===== src/rtl/cordic_pkg.sv =====
// cordic_pkg: shared CORDIC constants, arctangent table and FSM state encoding
package cordic_pkg;
  localparam logic [31:0] ANG_90 = 32'h4000_0000;
  localparam logic [15:0] K_GAIN = 16'd9949;
  localparam logic [31:0] ATAN_TAB [16] = '{
    32'd536870912, 32'd316933406, 32'd167458907, 32'd85004756,
    32'd42667331,  32'd21354465,  32'd10679838,  32'd5340245,
    32'd2670163,   32'd1335087,   32'd667544,    32'd333772,
    32'd166886,    32'd83443,     32'd41722,     32'd20861
  };
  typedef enum logic [1:0] {ST_IDLE, ST_ITER, ST_SCALE} state_e;
endpackage


===== src/rtl/cordic_vec_stage.sv =====
// cordic_vec_stage: one combinational vectoring micro-rotation, reused every cycle
module cordic_vec_stage
  import cordic_pkg::*;
#(
  parameter int IW = 20
) (
  input  logic signed [IW-1:0] x_i,
  input  logic signed [IW-1:0] y_i,
  input  logic        [31:0]   z_i,
  input  logic        [3:0]    i_i,
  output logic signed [IW-1:0] x_o,
  output logic signed [IW-1:0] y_o,
  output logic        [31:0]   z_o
);
  logic signed [IW-1:0] xs, ys;
  logic [31:0] a;
  logic neg, hold;
  // Steer y toward zero; the all-zero vector is left alone so its angle stays at 0
  always_comb begin
    xs = x_i >>> i_i;
    ys = y_i >>> i_i;
    a = ATAN_TAB[i_i];
    neg = y_i[IW-1];
    hold = (x_i == '0) && (y_i == '0);
    x_o = hold ? x_i : (neg ? x_i - ys : x_i + ys);
    y_o = hold ? y_i : (neg ? y_i + xs : y_i - xs);
    z_o = hold ? z_i : (neg ? z_i - a : z_i + a);
  end
endmodule


===== src/rtl/cordic_vectoring.sv =====
// cordic_vectoring: iterative CORDIC vectoring unit producing atan2(y,x) and gain-compensated magnitude
module cordic_vectoring
  import cordic_pkg::*;
#(
  parameter int ITER = 16,
  parameter int IW   = 20
) (
  input  logic               clk,
  input  logic               reset,
  input  logic               start,
  input  logic signed [15:0] x_in,
  input  logic signed [15:0] y_in,
  output logic               busy,
  output logic               done,
  output logic        [31:0] angle_out,
  output logic        [15:0] mag_out
);
  state_e state_q, state_d;
  logic [3:0] i_q, i_d;
  logic signed [IW-1:0] x_q, x_d, y_q, y_d, xe, ye, xs, ys;
  logic [31:0] z_q, z_d, zs;
  logic busy_q, busy_d, done_q, done_d;
  logic [31:0] angle_q, angle_d;
  logic [15:0] mag_q, mag_d, mag_sat;
  logic [IW+15:0] prod;
  logic [IW+1:0] scaled;

  cordic_vec_stage #(.IW(IW)) u_stage (
    .x_i(x_q),
    .y_i(y_q),
    .z_i(z_q),
    .i_i(i_q),
    .x_o(xs),
    .y_o(ys),
    .z_o(zs)
  );

  // Widen inputs for pre-rotation and gain-compensate x, clamping into the unsigned 16-bit range
  always_comb begin
    xe = {{(IW-16){x_in[15]}}, x_in};
    ye = {{(IW-16){y_in[15]}}, y_in};
    prod = {{16{x_q[IW-1]}}, x_q} * {{IW{1'b0}}, K_GAIN};
    scaled = (IW+2)'(prod >> 14);
    mag_sat = scaled[IW+1] ? 16'h0000 : (|scaled[IW:16] ? 16'hFFFF : scaled[15:0]);
  end

  // Next-state logic: accept and pre-rotate in IDLE, one micro-rotation per ITER cycle, publish in SCALE
  always_comb begin
    state_d = state_q;
    i_d = i_q;
    x_d = x_q;
    y_d = y_q;
    z_d = z_q;
    busy_d = busy_q;
    done_d = 1'b0;
    angle_d = angle_q;
    mag_d = mag_q;
    if (state_q == ST_IDLE && start) begin
      state_d = ST_ITER;
      i_d = '0;
      busy_d = 1'b1;
      x_d = !x_in[15] ? xe : (y_in[15] ? -ye : ye);
      y_d = !x_in[15] ? ye : (y_in[15] ? xe : -xe);
      z_d = !x_in[15] ? '0 : (y_in[15] ? -ANG_90 : ANG_90);
    end else if (state_q == ST_ITER) begin
      x_d = xs;
      y_d = ys;
      z_d = zs;
      i_d = i_q + 4'd1;
      state_d = (i_q == 4'(ITER-1)) ? ST_SCALE : ST_ITER;
    end else if (state_q == ST_SCALE) begin
      angle_d = z_q;
      mag_d = mag_sat;
      done_d = 1'b1;
      busy_d = 1'b0;
      state_d = ST_IDLE;
    end
  end

  // State and datapath registers, cleared asynchronously by the active-low reset
  always_ff @(posedge clk or negedge reset) begin
    if (!reset) begin
      state_q <= ST_IDLE;
      i_q <= '0;
      x_q <= '0;
      y_q <= '0;
      z_q <= '0;
      busy_q <= 1'b0;
      done_q <= 1'b0;
      angle_q <= '0;
      mag_q <= '0;
    end else begin
      state_q <= state_d;
      i_q <= i_d;
      x_q <= x_d;
      y_q <= y_d;
      z_q <= z_d;
      busy_q <= busy_d;
      done_q <= done_d;
      angle_q <= angle_d;
      mag_q <= mag_d;
    end
  end

  assign busy = busy_q;
  assign done = done_q;
  assign angle_out = angle_q;
  assign mag_out = mag_q;
endmodule


===== config.mk =====
export PLATFORM = ihp-sg13g2
export DESIGN_NAME = cordic_vectoring
export DESIGN_NICKNAME = d
export VERILOG_FILES = /design/src/rtl/cordic_pkg.sv /design/src/rtl/cordic_vec_stage.sv /design/src/rtl/cordic_vectoring.sv
export SDC_FILE = /design/constraint.sdc
export NUM_CORES = 1
export LEC_CHECK = 0
export BUFFER_PORTS_ARGS = -buffer_cell sg13g2_buf_1
export CAP_MARGIN = 20
export CORE_ASPECT_RATIO = 1.4
export CORE_MARGIN = 20
export CORE_UTILIZATION = 35
export CTS_CLUSTER_DIAMETER = 50
export DETAILED_ROUTE_END_ITERATION = 8
export PLACE_DENSITY = 0.51
export SETUP_SLACK_MARGIN = 0.5
export SYNTH_ARGS = -nofsm -noshare
export SYNTH_HDL_FRONTEND = slang
export SYNTH_SLANG_ARGS = --single-unit

===== constraint.sdc =====
create_clock -name clk -period 7.8 [get_ports clk]
set_clock_uncertainty 0.05 [all_clocks]
set_input_delay 0.39 -clock clk [delete_from_list [all_inputs] [get_ports clk]]
set_output_delay 0.39 -clock clk [all_outputs]
set_load 0.03 [all_outputs]

==> impl_results.md, run 1 <==
- Max-slew violation count: 0
- Rows: 107
- Syn nets: 3500
- Sequential area share after synthesis: 15.1%
- Inserted Clock Buffers: 49
- Synthesized flop and latch total: 128
- Status: complete, but fails checks
- Max_cap viols: 0
- Post-synthesis mux area share: 9.46%
- Vias in the first global route: 22578
- YS warnings: 1
- RSZ-0062 raised after global routing: false
- Synthesized cell area: 0.0416 sq mm
- Largest family of logic cells by synthesized area: simple AND/OR/NAND/NOR gates
- DRC: 0
- Slowest CP cell: a221oi_1
- Hold-fix buffers, CTS: 0
- Worst endpoint required time: 7.92 ns
- Synth unique cells: 39
- Synth area leaders: dfrbpq_1 15%, xnor2_1 9.9%, o21ai_1 9.1%
- Top cell type's share of synthesized area: 15.1%
- P&R area growth vs syn: 2.51%
- H-tree level count: 5
- WS Path Type: flop to flop
- Die height: 448 um
- Bufs on Longest Clock Path: 3
- Die area: 0.148 sq mm
- R2R depth: 28
- Clock sinks: 128
- # Taps: 0
- Setup_tns: 0 ns
- Fillers: 7972
- Post-Synthesis Cells: 3465
- Routed Antenna Nets: 0
- Max-fanout violation count: 1
- Multi-input logic area: 0.0306 sq mm
- PortBufs: 84
- Hold path depth: 2
- Worst Path Buf+Inv: 5
- # nets final: 3522
- Critical path depth: 28
- Arrival time worst endpoint: 5.35 ns
- Worst-Skew Late Latency: 0.33 ns
- Slew margin rel.: 77.3%
- Critical path's top delay family: compound AO/OA/AOI/OAI gates
- Post-cts sizing count: 0
- Cell accounting for the most synthesized area: dfrbpq_1
- Crit. End Element: flop
- Vias: 24354
- Max Freq: 191 MHz
- Top cell by count, worst path: a221oi_1
- Postcts setup bufs: 0
- Compound-cell area share of the yosys netlist: 24.1%
- Final Hold Viols: 0
- Post-DP HPWL: 86700 um
- Crit start category: flop
- Post-Route WL: 106000 um
- Final Cycle Share: 67.0%
- Wire length per cell: 30.4 um
- CTS tree: built
- Vias per cell: 6.99
- First-pass GRT wire length: 160000 um
- Final Critical Period: 5.23 ns
- Initial detailed-routing violation count: 1670
- Ant diodes: 0
- Largest net degree at the start of global routing: 17
- GPL Wtd Cong: 0.488
- Worst-margin pin slew: 0.570 ns
- Share of cells above drive strength 1: 2.47%
- CP max stage delay: 0.33 ns
- Setup-failing EPs final: 0
- Pre-antenna DRT Iters: 5
- Core Box Area: 0.118 sq mm
- Simple-gate share of the synthesized area: 26.9%
- Root Driver: buf_16
- Max FO, Critical Path: 8
- I/O pin count: 85
- Failing checks: fanout limit
- Starting Density: 35.3%
- Post-synthesis xor/xnor area fraction: 13.1%
- Overflow left after global routing: 0
- FF+latch area: 0.00627 sq mm
- Tot GR Track Use: 9.10%
- Hold Crit Class: flop to flop
- Horiz. Die Dim: 331 um
- Reg clk slew, reported paths: 0.02 ns
- Avg Cell Area, Syn: 12.0 sq um
- Initial antenna violation count: 0
[path summary, 6_finish.rpt]
check	start	to	slack, ns
worst max-delay path	x_q[0]$_DFFE_PN0P_	mag_out[1]$_DFFE_PN0P_	2.57
worst min-delay path	angle_out[22]$_DFFE_PN0P_	angle_out[22]$_DFFE_PN0P_	0.23
worst max register to register	x_q[0]$_DFFE_PN0P_	mag_out[1]$_DFFE_PN0P_	2.57
worst min register to register	angle_out[22]$_DFFE_PN0P_	angle_out[22]$_DFFE_PN0P_	0.23
max in group asynchronous	reset	state_q[1]$_DFFE_PN0P_	6.10
min in group asynchronous	reset	angle_out[30]$_DFFE_PN0P_	0.27
[cells by family (layout without fill, tap and decap cells)]
logic type	after synthesis	count (layout)
compound gates	971	971
xor+xnor	376	376
buf+inv	540	560
flops	128	128
mux	165	165
simple gates	1285	1285
[cell usage in the layout (no fill, tap or decap), types with 15 or more instances in the layout]
cell type  synthesis  routed
a21o_1           127     127
a21oi_1          236     236
a21oi_2           15      15
a221oi_1          89      89
a22oi_1           89      89
and2_1            88      88
buf_1            300     411
buf_16             3      49
dfrbpq_1         128     128
inv_1             95      95
mux2_1           118     118
mux4_1            47      47
nand2_1          303     303
nand2b_1          99      99
nand3_1          125     125
nand3b_1          36      36
nand4_1           37      37
nor2_1           284     284
nor2b_1           68      68
nor3_1            83      83
nor4_1            24      24
o21ai_1          415     415
or2_1             62      62
or3_1             27      27
xnor2_1          282     282
xor2_1            94      94
[per-layer routing]
layer	global-route usage, %	routed length (um)	up-vias
Metal2	25.6	60400	11449
Metal3	11.8	39300	796
Metal5	0	72	-
Metal1	-	-	12101
Metal4	0.467	6190	8
[worst register-to-register path, delay by kind of cell (launching register included)]
family	cells	stage delay, ns
buf+inv	5	1.07
flops	1	0.18
simple gates	7	1.12
compound gates	15	2.46
xor+xnor	1	0.19
[cell type report]
class | count | area share, %
multi-input combinational | 2797 | 71.8
timing repair buffer | 411 | 7.00
clock buffer | 49 | 5.22
inverter | 100 | 1.30
sequential | 128 | 14.7
[sequential cells by signal (all words and copies together), names as in the netlist]
| signal | cells |
|---|---|
| angle_out | 32 |
| i_q | 4 |
| y_q | 20 |
| z_q | 32 |
| mag_out | 16 |
| state_q | 2 |
| done | 1 |
| busy | 1 |
| x_q | 20 |
[synthesized netlist by cell type, drive strengths merged]
cell type / count
or3: 27
and4: 6
nor2b: 74
inv: 100
xor2: 94
a22oi: 89
mux2: 118
nor4: 29
nand3: 125
and2: 89
nor3: 83
xnor2: 282
nor2: 285
nand3b: 36
nand4: 37
nand2: 306
mux4: 47
o21ai: 415
a21oi: 251
nand2b: 99
or4: 14
a221oi: 89
buf: 440
dfrbpq: 128
or2: 62
a21o: 127
and3: 13
[through the flow]
step                instance area, sq um  hold WS (ns)  util, %  setup WS [ns]  instances
floorplan                          41600         0.220        -           4.04       3465
global placement                   40400         0.221     34.3           2.71       3436
detailed placement                 40400         0.225     34.3           2.68       3436
CTS                                42600         0.230     36.2           2.65       3485
global route                       42600         0.209     36.2           1.90       3485
finish                             42600         0.228     36.2           2.57       3485
Power of run 1 is left out: the tool's default activity adds up to more than one toggle a clock period on the data nets, which glitch-free logic cannot reach.
==> run 2, diff against run 1 <==
==> constraint.sdc (replaced) <==
create_clock -name clk -period 5.4 [get_ports clk]
set_clock_uncertainty 0.05 [all_clocks]
set_input_delay 0.27 -clock clk [delete_from_list [all_inputs] [get_ports clk]]
set_output_delay 0.27 -clock clk [all_outputs]
set_load 0.03 [all_outputs]
==> impl_results.md, run 2 (synthesized netlist as in run 1, its figures left out) <==
- Largest net degree at the start of global routing: 17 (unchanged)
- Routed Antenna Nets: 0 (unchanged)
- CP max stage delay: 0.37 ns (was 0.33 ns)
- Vias per cell: 6.88 (was 6.99)
- Initial antenna violation count: 1 (was 0)
- Setup_tns: 0 ns (unchanged)
- DRC: 0 (unchanged)
- Rows: 107 (unchanged)
- GPL Wtd Cong: 0.483 (was 0.488)
- Share of cells above drive strength 1: 4.29% (was 2.47%)
- Overflow left after global routing: 0 (unchanged)
- Max-fanout violation count: 1 (unchanged)
- Worst-Skew Late Latency: 0.31 ns (was 0.33 ns)
- # nets final: 3624 (was 3522)
- Final Cycle Share: 85.1% (was 67.0%)
- PortBufs: 84 (unchanged)
- Inserted Clock Buffers: 49 (unchanged)
- Die area: 0.148 sq mm (unchanged)
- # Taps: 0 (unchanged)
- Die height: 448 um (unchanged)
- CTS tree: built (unchanged)
- FF+latch area: 0.00628 sq mm (was 0.00627 sq mm)
- Reg clk slew, reported paths: 0.02 ns (about the same)
- Clock sinks: 128 (unchanged)
- Reg2Reg Setup Slack: 0.81 ns (was 2.57 ns)
- Worst hold path startpoint: angle_out[8]$_DFFE_PN0P_ (was angle_out[22]$_DFFE_PN0P_)
- Max Freq: 218 MHz (was 191 MHz)
- WS Path Type: flop to flop (unchanged)
- Root Driver: buf_16 (unchanged)
- Post-Route WL: 107000 um (was 106000 um)
- RSZ-0062 raised after global routing: false (unchanged)
- Slew margin rel.: 77.2% (was 77.3%)
- Final Critical Period: 4.59 ns (was 5.23 ns)
- Top cell by count, worst path: o21ai_1 (was a221oi_1)
- Worst r2r src: i_q[0]$_DFFE_PN0P_ (was x_q[0]$_DFFE_PN0P_)
- R2R depth: 24 (was 28)
- CP cell instances: buf_4 -> buf_1 -> mux4_1 -> mux2_1 -> mux2_1 -> buf_1 -> o21ai_1 -> xnor2_1 -> nor2_1 -> o21ai_1 -> nand2_1 -> or3_1 -> a221oi_1 -> nor4_1 -> nor4_2 -> a21oi_1 -> nor3_1 -> nor2_1 -> o21ai_1 -> nand3_1 -> a21o_1 -> o21ai_1 -> mux2_1 -> or2_1
- Status: complete, but fails checks (unchanged)
- Crit start category: flop (unchanged)
- Fillers: 7956 (was 7972)
- Initial detailed-routing violation count: 1686 (was 1670)
- Hold path depth: 2 (unchanged)
- Max FO, Critical Path: 8 (unchanged)
- Hold Crit Class: flop to flop (unchanged)
- Worst r2r dst: y_q[19]$_DFFE_PN0P_ (was mag_out[1]$_DFFE_PN0P_)
- Vias in the first global route: 22721 (was 22578)
- Tot GR Track Use: 9.17% (was 9.10%)
- Hold-fix buffers, CTS: 0 (unchanged)
- Crit. End Element: flop (unchanged)
- Worst-margin pin slew: 0.572 ns (was 0.570 ns)
- Multi-input logic area: 0.0306 sq mm (about the same)
- Max_cap viols: 0 (unchanged)
- Critical path's top delay family: simple AND/OR/NAND/NOR gates (was compound AO/OA/AOI/OAI gates)
- Max-slew violation count: 0 (unchanged)
- Final Hold Viols: 0 (unchanged)
- Worst Path Buf+Inv: 3 (was 5)
- Slowest CP cell: mux4_1 (was a221oi_1)
- Hold Path End: angle_out[8]$_DFFE_PN0P_ (was angle_out[22]$_DFFE_PN0P_)
- P&R area growth vs syn: 4.72% (was 2.51%)
- Highest-count cells in the layout ignoring fill and taps: 461 x buf_1, 415 x o21ai_1, 302 x nand2_1 (was 415 x o21ai_1, 411 x buf_1, 303 x nand2_1)
- Vias: 24662 (was 24354)
- Failing checks: fanout limit (unchanged)
- Core Box Area: 0.118 sq mm (unchanged)
- Bufs on Longest Clock Path: 3 (unchanged)
- Starting Density: 35.3% (unchanged)
- Pre-antenna DRT Iters: 5 (unchanged)
- Critical path depth: 24 (was 28)
- First-pass GRT wire length: 161000 um (was 160000 um)
- Horiz. Die Dim: 331 um (unchanged)
- Commonest non-fill, non-tap cell in the layout: buf_1 (was o21ai_1)
- I/O pin count: 85 (unchanged)
- Setup-failing EPs final: 0 (unchanged)
- Worst endpoint required time: 5.54 ns (was 7.92 ns)
- Ant diodes: 0 (unchanged)
- Post-DP HPWL: 87300 um (was 86700 um)
- Wire length per cell: 29.9 um (was 30.4 um)
- Arrival time worst endpoint: 4.73 ns (was 5.35 ns)
- H-tree level count: 5 (unchanged)
[run 2: timing repair]
| item | CTS | global route |
|---|---|---|
| resized for setup | 2 | 40 |
| endpoints found under the setup margin | 8 | 25 |
| pin swaps | 3 | 43 |
| setup buffers | 3 | 89 |
[run 2: layer usage]
layer | wire (um) | share of wire [%] | GRT usage (%)
Metal2 | 61200 | 57 | 25.9
Metal4 | 6720 | 6.3 | 0.441
Metal3 | 39400 | 37 | 11.9
Metal5 | 50 | 0.047 | 0
[run 2: worst max path at each step]
stage | from | end | slack (ns)
finish | i_q[0]$_DFFE_PN0P_ | y_q[19]$_DFFE_PN0P_ | 0.81
global route | x_q[10]$_DFFE_PN0P_ | mag_out[1]$_DFFE_PN0P_ | 0.42
CTS | x_q[9]$_DFFE_PN0P_ | mag_out[1]$_DFFE_PN0P_ | 0.51
detailed placement | x_q[8]$_DFFE_PN0P_ | mag_out[1]$_DFFE_PN0P_ | 0.45
global placement | x_q[11]$_DFFE_PN0P_ | mag_out[1]$_DFFE_PN0P_ | 0.56
floorplan | x_q[2]$_DFFE_PN0P_ | mag_out[14]$_DFFE_PN0P_ | 1.64
[run 2: tightest hold or removal path: cells and delay by family, from the launching register on]
family	cells	cell delay [ns]
DFF	1	0.17
and+or+nand+nor	1	0.03
AOI/OAI and AO/OA	1	0.04
[run 2: final cells by class]
type	count	area share, %
multi-input cells	2797	70.4
repair buffers	513	8.81
clock buffers	49	5.11
inverters	100	1.28
flip-flops and latches	128	14.4
[run 2: stage by stage]
step	cell area [sq um]	std cells	worst slack (ns)	utilization (%)	hold WS, ns
after floorplan	41600	3465	1.64	-	0.220
after global placement	40500	3446	0.557	34.4	0.220
after detailed placement	40500	3446	0.453	34.4	0.224
after CTS	42700	3498	0.506	36.3	0.229
after global routing	43500	3587	0.421	37.0	0.242
final	43500	3587	0.806	37.0	0.225
Power of run 2 is left out for the same reason.
==> run 3, diff against run 2 <==
--- a/config.mk
+++ b/config.mk
@@ -5,6 +5,7 @@
 export SDC_FILE = /design/constraint.sdc
 export NUM_CORES = 1
 export LEC_CHECK = 0
+export ABC_AREA = 1
 export BUFFER_PORTS_ARGS = -buffer_cell sg13g2_buf_1
 export CAP_MARGIN = 20
 export CORE_ASPECT_RATIO = 1.4
==> impl_results.md, run 3 <==
- Status: complete, but fails checks (unchanged)
- Failing checks: fanout limit (unchanged)
- Reg clk slew, reported paths: 0.02 ns (about the same)
- Synth area leaders: dfrbpq_1 18%, nand2_1 12%, xnor2_1 8.9% (was dfrbpq_1 15%, xnor2_1 9.9%, o21ai_1 9.1%)
- Max Freq: 238 MHz (was 218 MHz)
- Synthesized cell area: 0.0345 sq mm (was 0.0416 sq mm)
- Share of cells above drive strength 1: 9.07% (was 4.29%)
- # Taps: 0 (unchanged)
- Vias: 19639 (was 24662)
- Worst endpoint required time: 5.57 ns (was 5.54 ns)
- R2R depth: 39 (was 24)
- Detailed-routing wirelength on Metal2: 45600 um (was 61200 um)
- Synthesized flop and latch total: 128 (unchanged)
- Slowest CP cell: buf_1 (was mux4_1)
- Postcts setup bufs: 0 (was 3)
- CTS tree: built (unchanged)
- Main synth FF type: dfrbpq_1 (unchanged)
- Worst r2r src: x_q[7]$_DFFE_PN0P_ (was i_q[0]$_DFFE_PN0P_)
- Worst-margin pin slew: 0.638 ns (was 0.572 ns)
- Setup-failing EPs final: 0 (unchanged)
- Post-Synthesis Cells: 3080 (was 3465)
- Synth unique cells: 37 (was 39)
- Metal4 wire len: 3420 um (was 6720 um)
- Die height: 412 um (was 448 um)
- P&R area growth vs syn: 3.81% (was 4.72%)
- PortBufs: 84 (unchanged)
- Avg Cell Area, Syn: 11.2 sq um (was 12.0 sq um)
- CP max stage delay: 0.30 ns (was 0.37 ns)
- Overflow left after global routing: 0 (unchanged)
- Tot GR Track Use: 8.38% (was 9.17%)
- Hold-fix buffers, CTS: 0 (unchanged)
- I/O pin count: 85 (unchanged)
- Post-cts sizing count: 0 (was 2)
- Highest-count cells in the layout ignoring fill and taps: 567 x nand2_1, 296 x nor2_1, 291 x inv_1 (was 461 x buf_1, 415 x o21ai_1, 302 x nand2_1)
- Top cell type's share of synthesized area: 18.2% (was 15.1%)
- Max_cap viols: 0 (unchanged)
- Critical path's top delay family: simple AND/OR/NAND/NOR gates (unchanged)
- Starting Density: 35.6% (was 35.3%)
- CP startpoint: x_q[7]$_DFFE_PN0P_ (was i_q[0]$_DFFE_PN0P_)
- Rows: 97 (was 107)
- Crit start category: flop (unchanged)
- Initial detailed-routing violation count: 1216 (was 1686)
- Die area: 0.126 sq mm (was 0.148 sq mm)
- Vias in the first global route: 18695 (was 22721)
- RSZ-0062 raised after global routing: false (unchanged)
- First-pass GRT wire length: 125000 um (was 161000 um)
- WS Path Type: flop to flop (unchanged)
- Ant diodes: 0 (unchanged)
- Top cell by count, worst path: nand2_2 (was o21ai_1)
- Post-DP HPWL: 67600 um (was 87300 um)
- Max-fanout violation count: 1 (unchanged)
- Final Cycle Share: 77.9% (was 85.1%)
- Core Box Area: 0.0972 sq mm (was 0.118 sq mm)
- Commonest non-fill, non-tap cell in the layout: nand2_1 (was buf_1)
- Slew margin rel.: 74.6% (was 77.2%)
- Crit. End Element: flop (unchanged)
- H-tree level count: 5 (unchanged)
- Horiz. Die Dim: 306 um (was 331 um)
- YS warnings: 1 (unchanged)
- Post-Route WL: 81100 um (was 107000 um)
- Max-slew violation count: 0 (unchanged)
- Critical path depth: 39 (was 24)
- Setup_tns: 0 ns (unchanged)
- DRC: 0 (unchanged)
- Vias per cell: 6.10 (was 6.88)
- Clock sinks: 128 (unchanged)
- Post-synth top cells: 567 x nand2_1, 296 x nor2_1, 291 x inv_1 (was 415 x o21ai_1, 303 x nand2_1, 300 x buf_1)
- Worst-Skew Late Latency: 0.33 ns (was 0.31 ns)
- Hold Crit Class: input port to async pin (was flop to flop)
- Most numerous cell in the Yosys netlist: nand2_1 (was o21ai_1)
- Wire length per cell: 25.2 um (was 29.9 um)
- Worst Path Buf+Inv: 4 (was 3)
- Initial antenna violation count: 0 (was 1)
- Pre-antenna DRT Iters: 7 (was 5)
- Largest net degree at the start of global routing: 17 (unchanged)
- # nets final: 3255 (was 3624)
- Routed Antenna Nets: 0 (unchanged)
- Arrival time worst endpoint: 4.37 ns (was 4.73 ns)
- Cell accounting for the most synthesized area: dfrbpq_1 (unchanged)
- Final Critical Period: 4.21 ns (was 4.59 ns)
- Routed wl Metal3: 32100 um (was 39400 um)
- Syn nets: 3115 (was 3500)
- Bufs on Longest Clock Path: 3 (unchanged)
- Final Hold Viols: 0 (unchanged)
- GPL Wtd Cong: 0.510 (was 0.483)
- Root Driver: buf_16 (unchanged)
- Inserted Clock Buffers: 49 (unchanged)
- Max FO, Critical Path: 8 (unchanged)
- Sequential area share after synthesis: 18.2% (was 15.1%)
run 3: cell types whose count changed after synthesis, moves of 68 or more:
cell / before / now
nand2_1: 303 / 567
buf_1: 300 / 62
inv_1: 95 / 291
o21ai_1: 415 / 254
nand2_2: 3 / 139
mux2_1: 118 / 8
a21o_1: 127 / 48
xnor2_1: 282 / 211
nor3_1: 83 / 15
run 3: area by class of cell:
cell class	count	area, sq um
timing repair buffer	247	1790
clock buffer	49	2220
fill	6608	61300
inverter	335	1970
multi-input combinational	2459	23600
sequential	128	6270
run 3: kinds of logic after synthesis:
group / count (synthesis) / share of synthesized area, %
and+or+nand+nor: 1526 / 37.3
AOI/OAI and AO/OA: 604 / 17.2
buffers and inverters: 493 / 13.5
xor gates and xnor gates: 321 / 13.5
DFF: 128 / 18.2
muxes: 8 / 0.420
run 3: layer usage:
metal | global-route usage [%] | share of wire (%)
Metal5 | 0 | 0.0037
Metal2 | 22.5 | 56
Metal4 | 0.174 | 4.2
Metal3 | 11.9 | 40
run 3: final timing paths:
path	slack [ns]	to
max reg2reg	1.19	mag_out[13]$_DFFE_PN0P_
max	1.19	mag_out[13]$_DFFE_PN0P_
max in group asynchronous	3.85	x_q[2]$_DFFE_PN0P_
min	0.22	angle_out[12]$_DFFE_PN0P_
min in group clk	0.24	x_q[0]$_DFFE_PN0P_
min reg2reg	0.24	mag_out[4]$_DFFE_PN0P_
run 3: through the flow:
step / utilization, % / setup slack, ns / cells / cell area (sq um) / hold slack, ns
2_1_floorplan: - / 2.06 / 3080 / 34500 / 0.229
3_3_place_gp: 34.6 / 1.23 / 3169 / 33600 / 0.235
3_5_place_dp: 34.6 / 1.16 / 3169 / 33600 / 0.241
4_1_cts: 36.9 / 1.18 / 3218 / 35900 / 0.191
5_1_grt: 36.9 / 0.879 / 3218 / 35900 / 0.0592
6_report: 36.9 / 1.19 / 3218 / 35900 / 0.218
Power of run 3 is left out for the same reason.
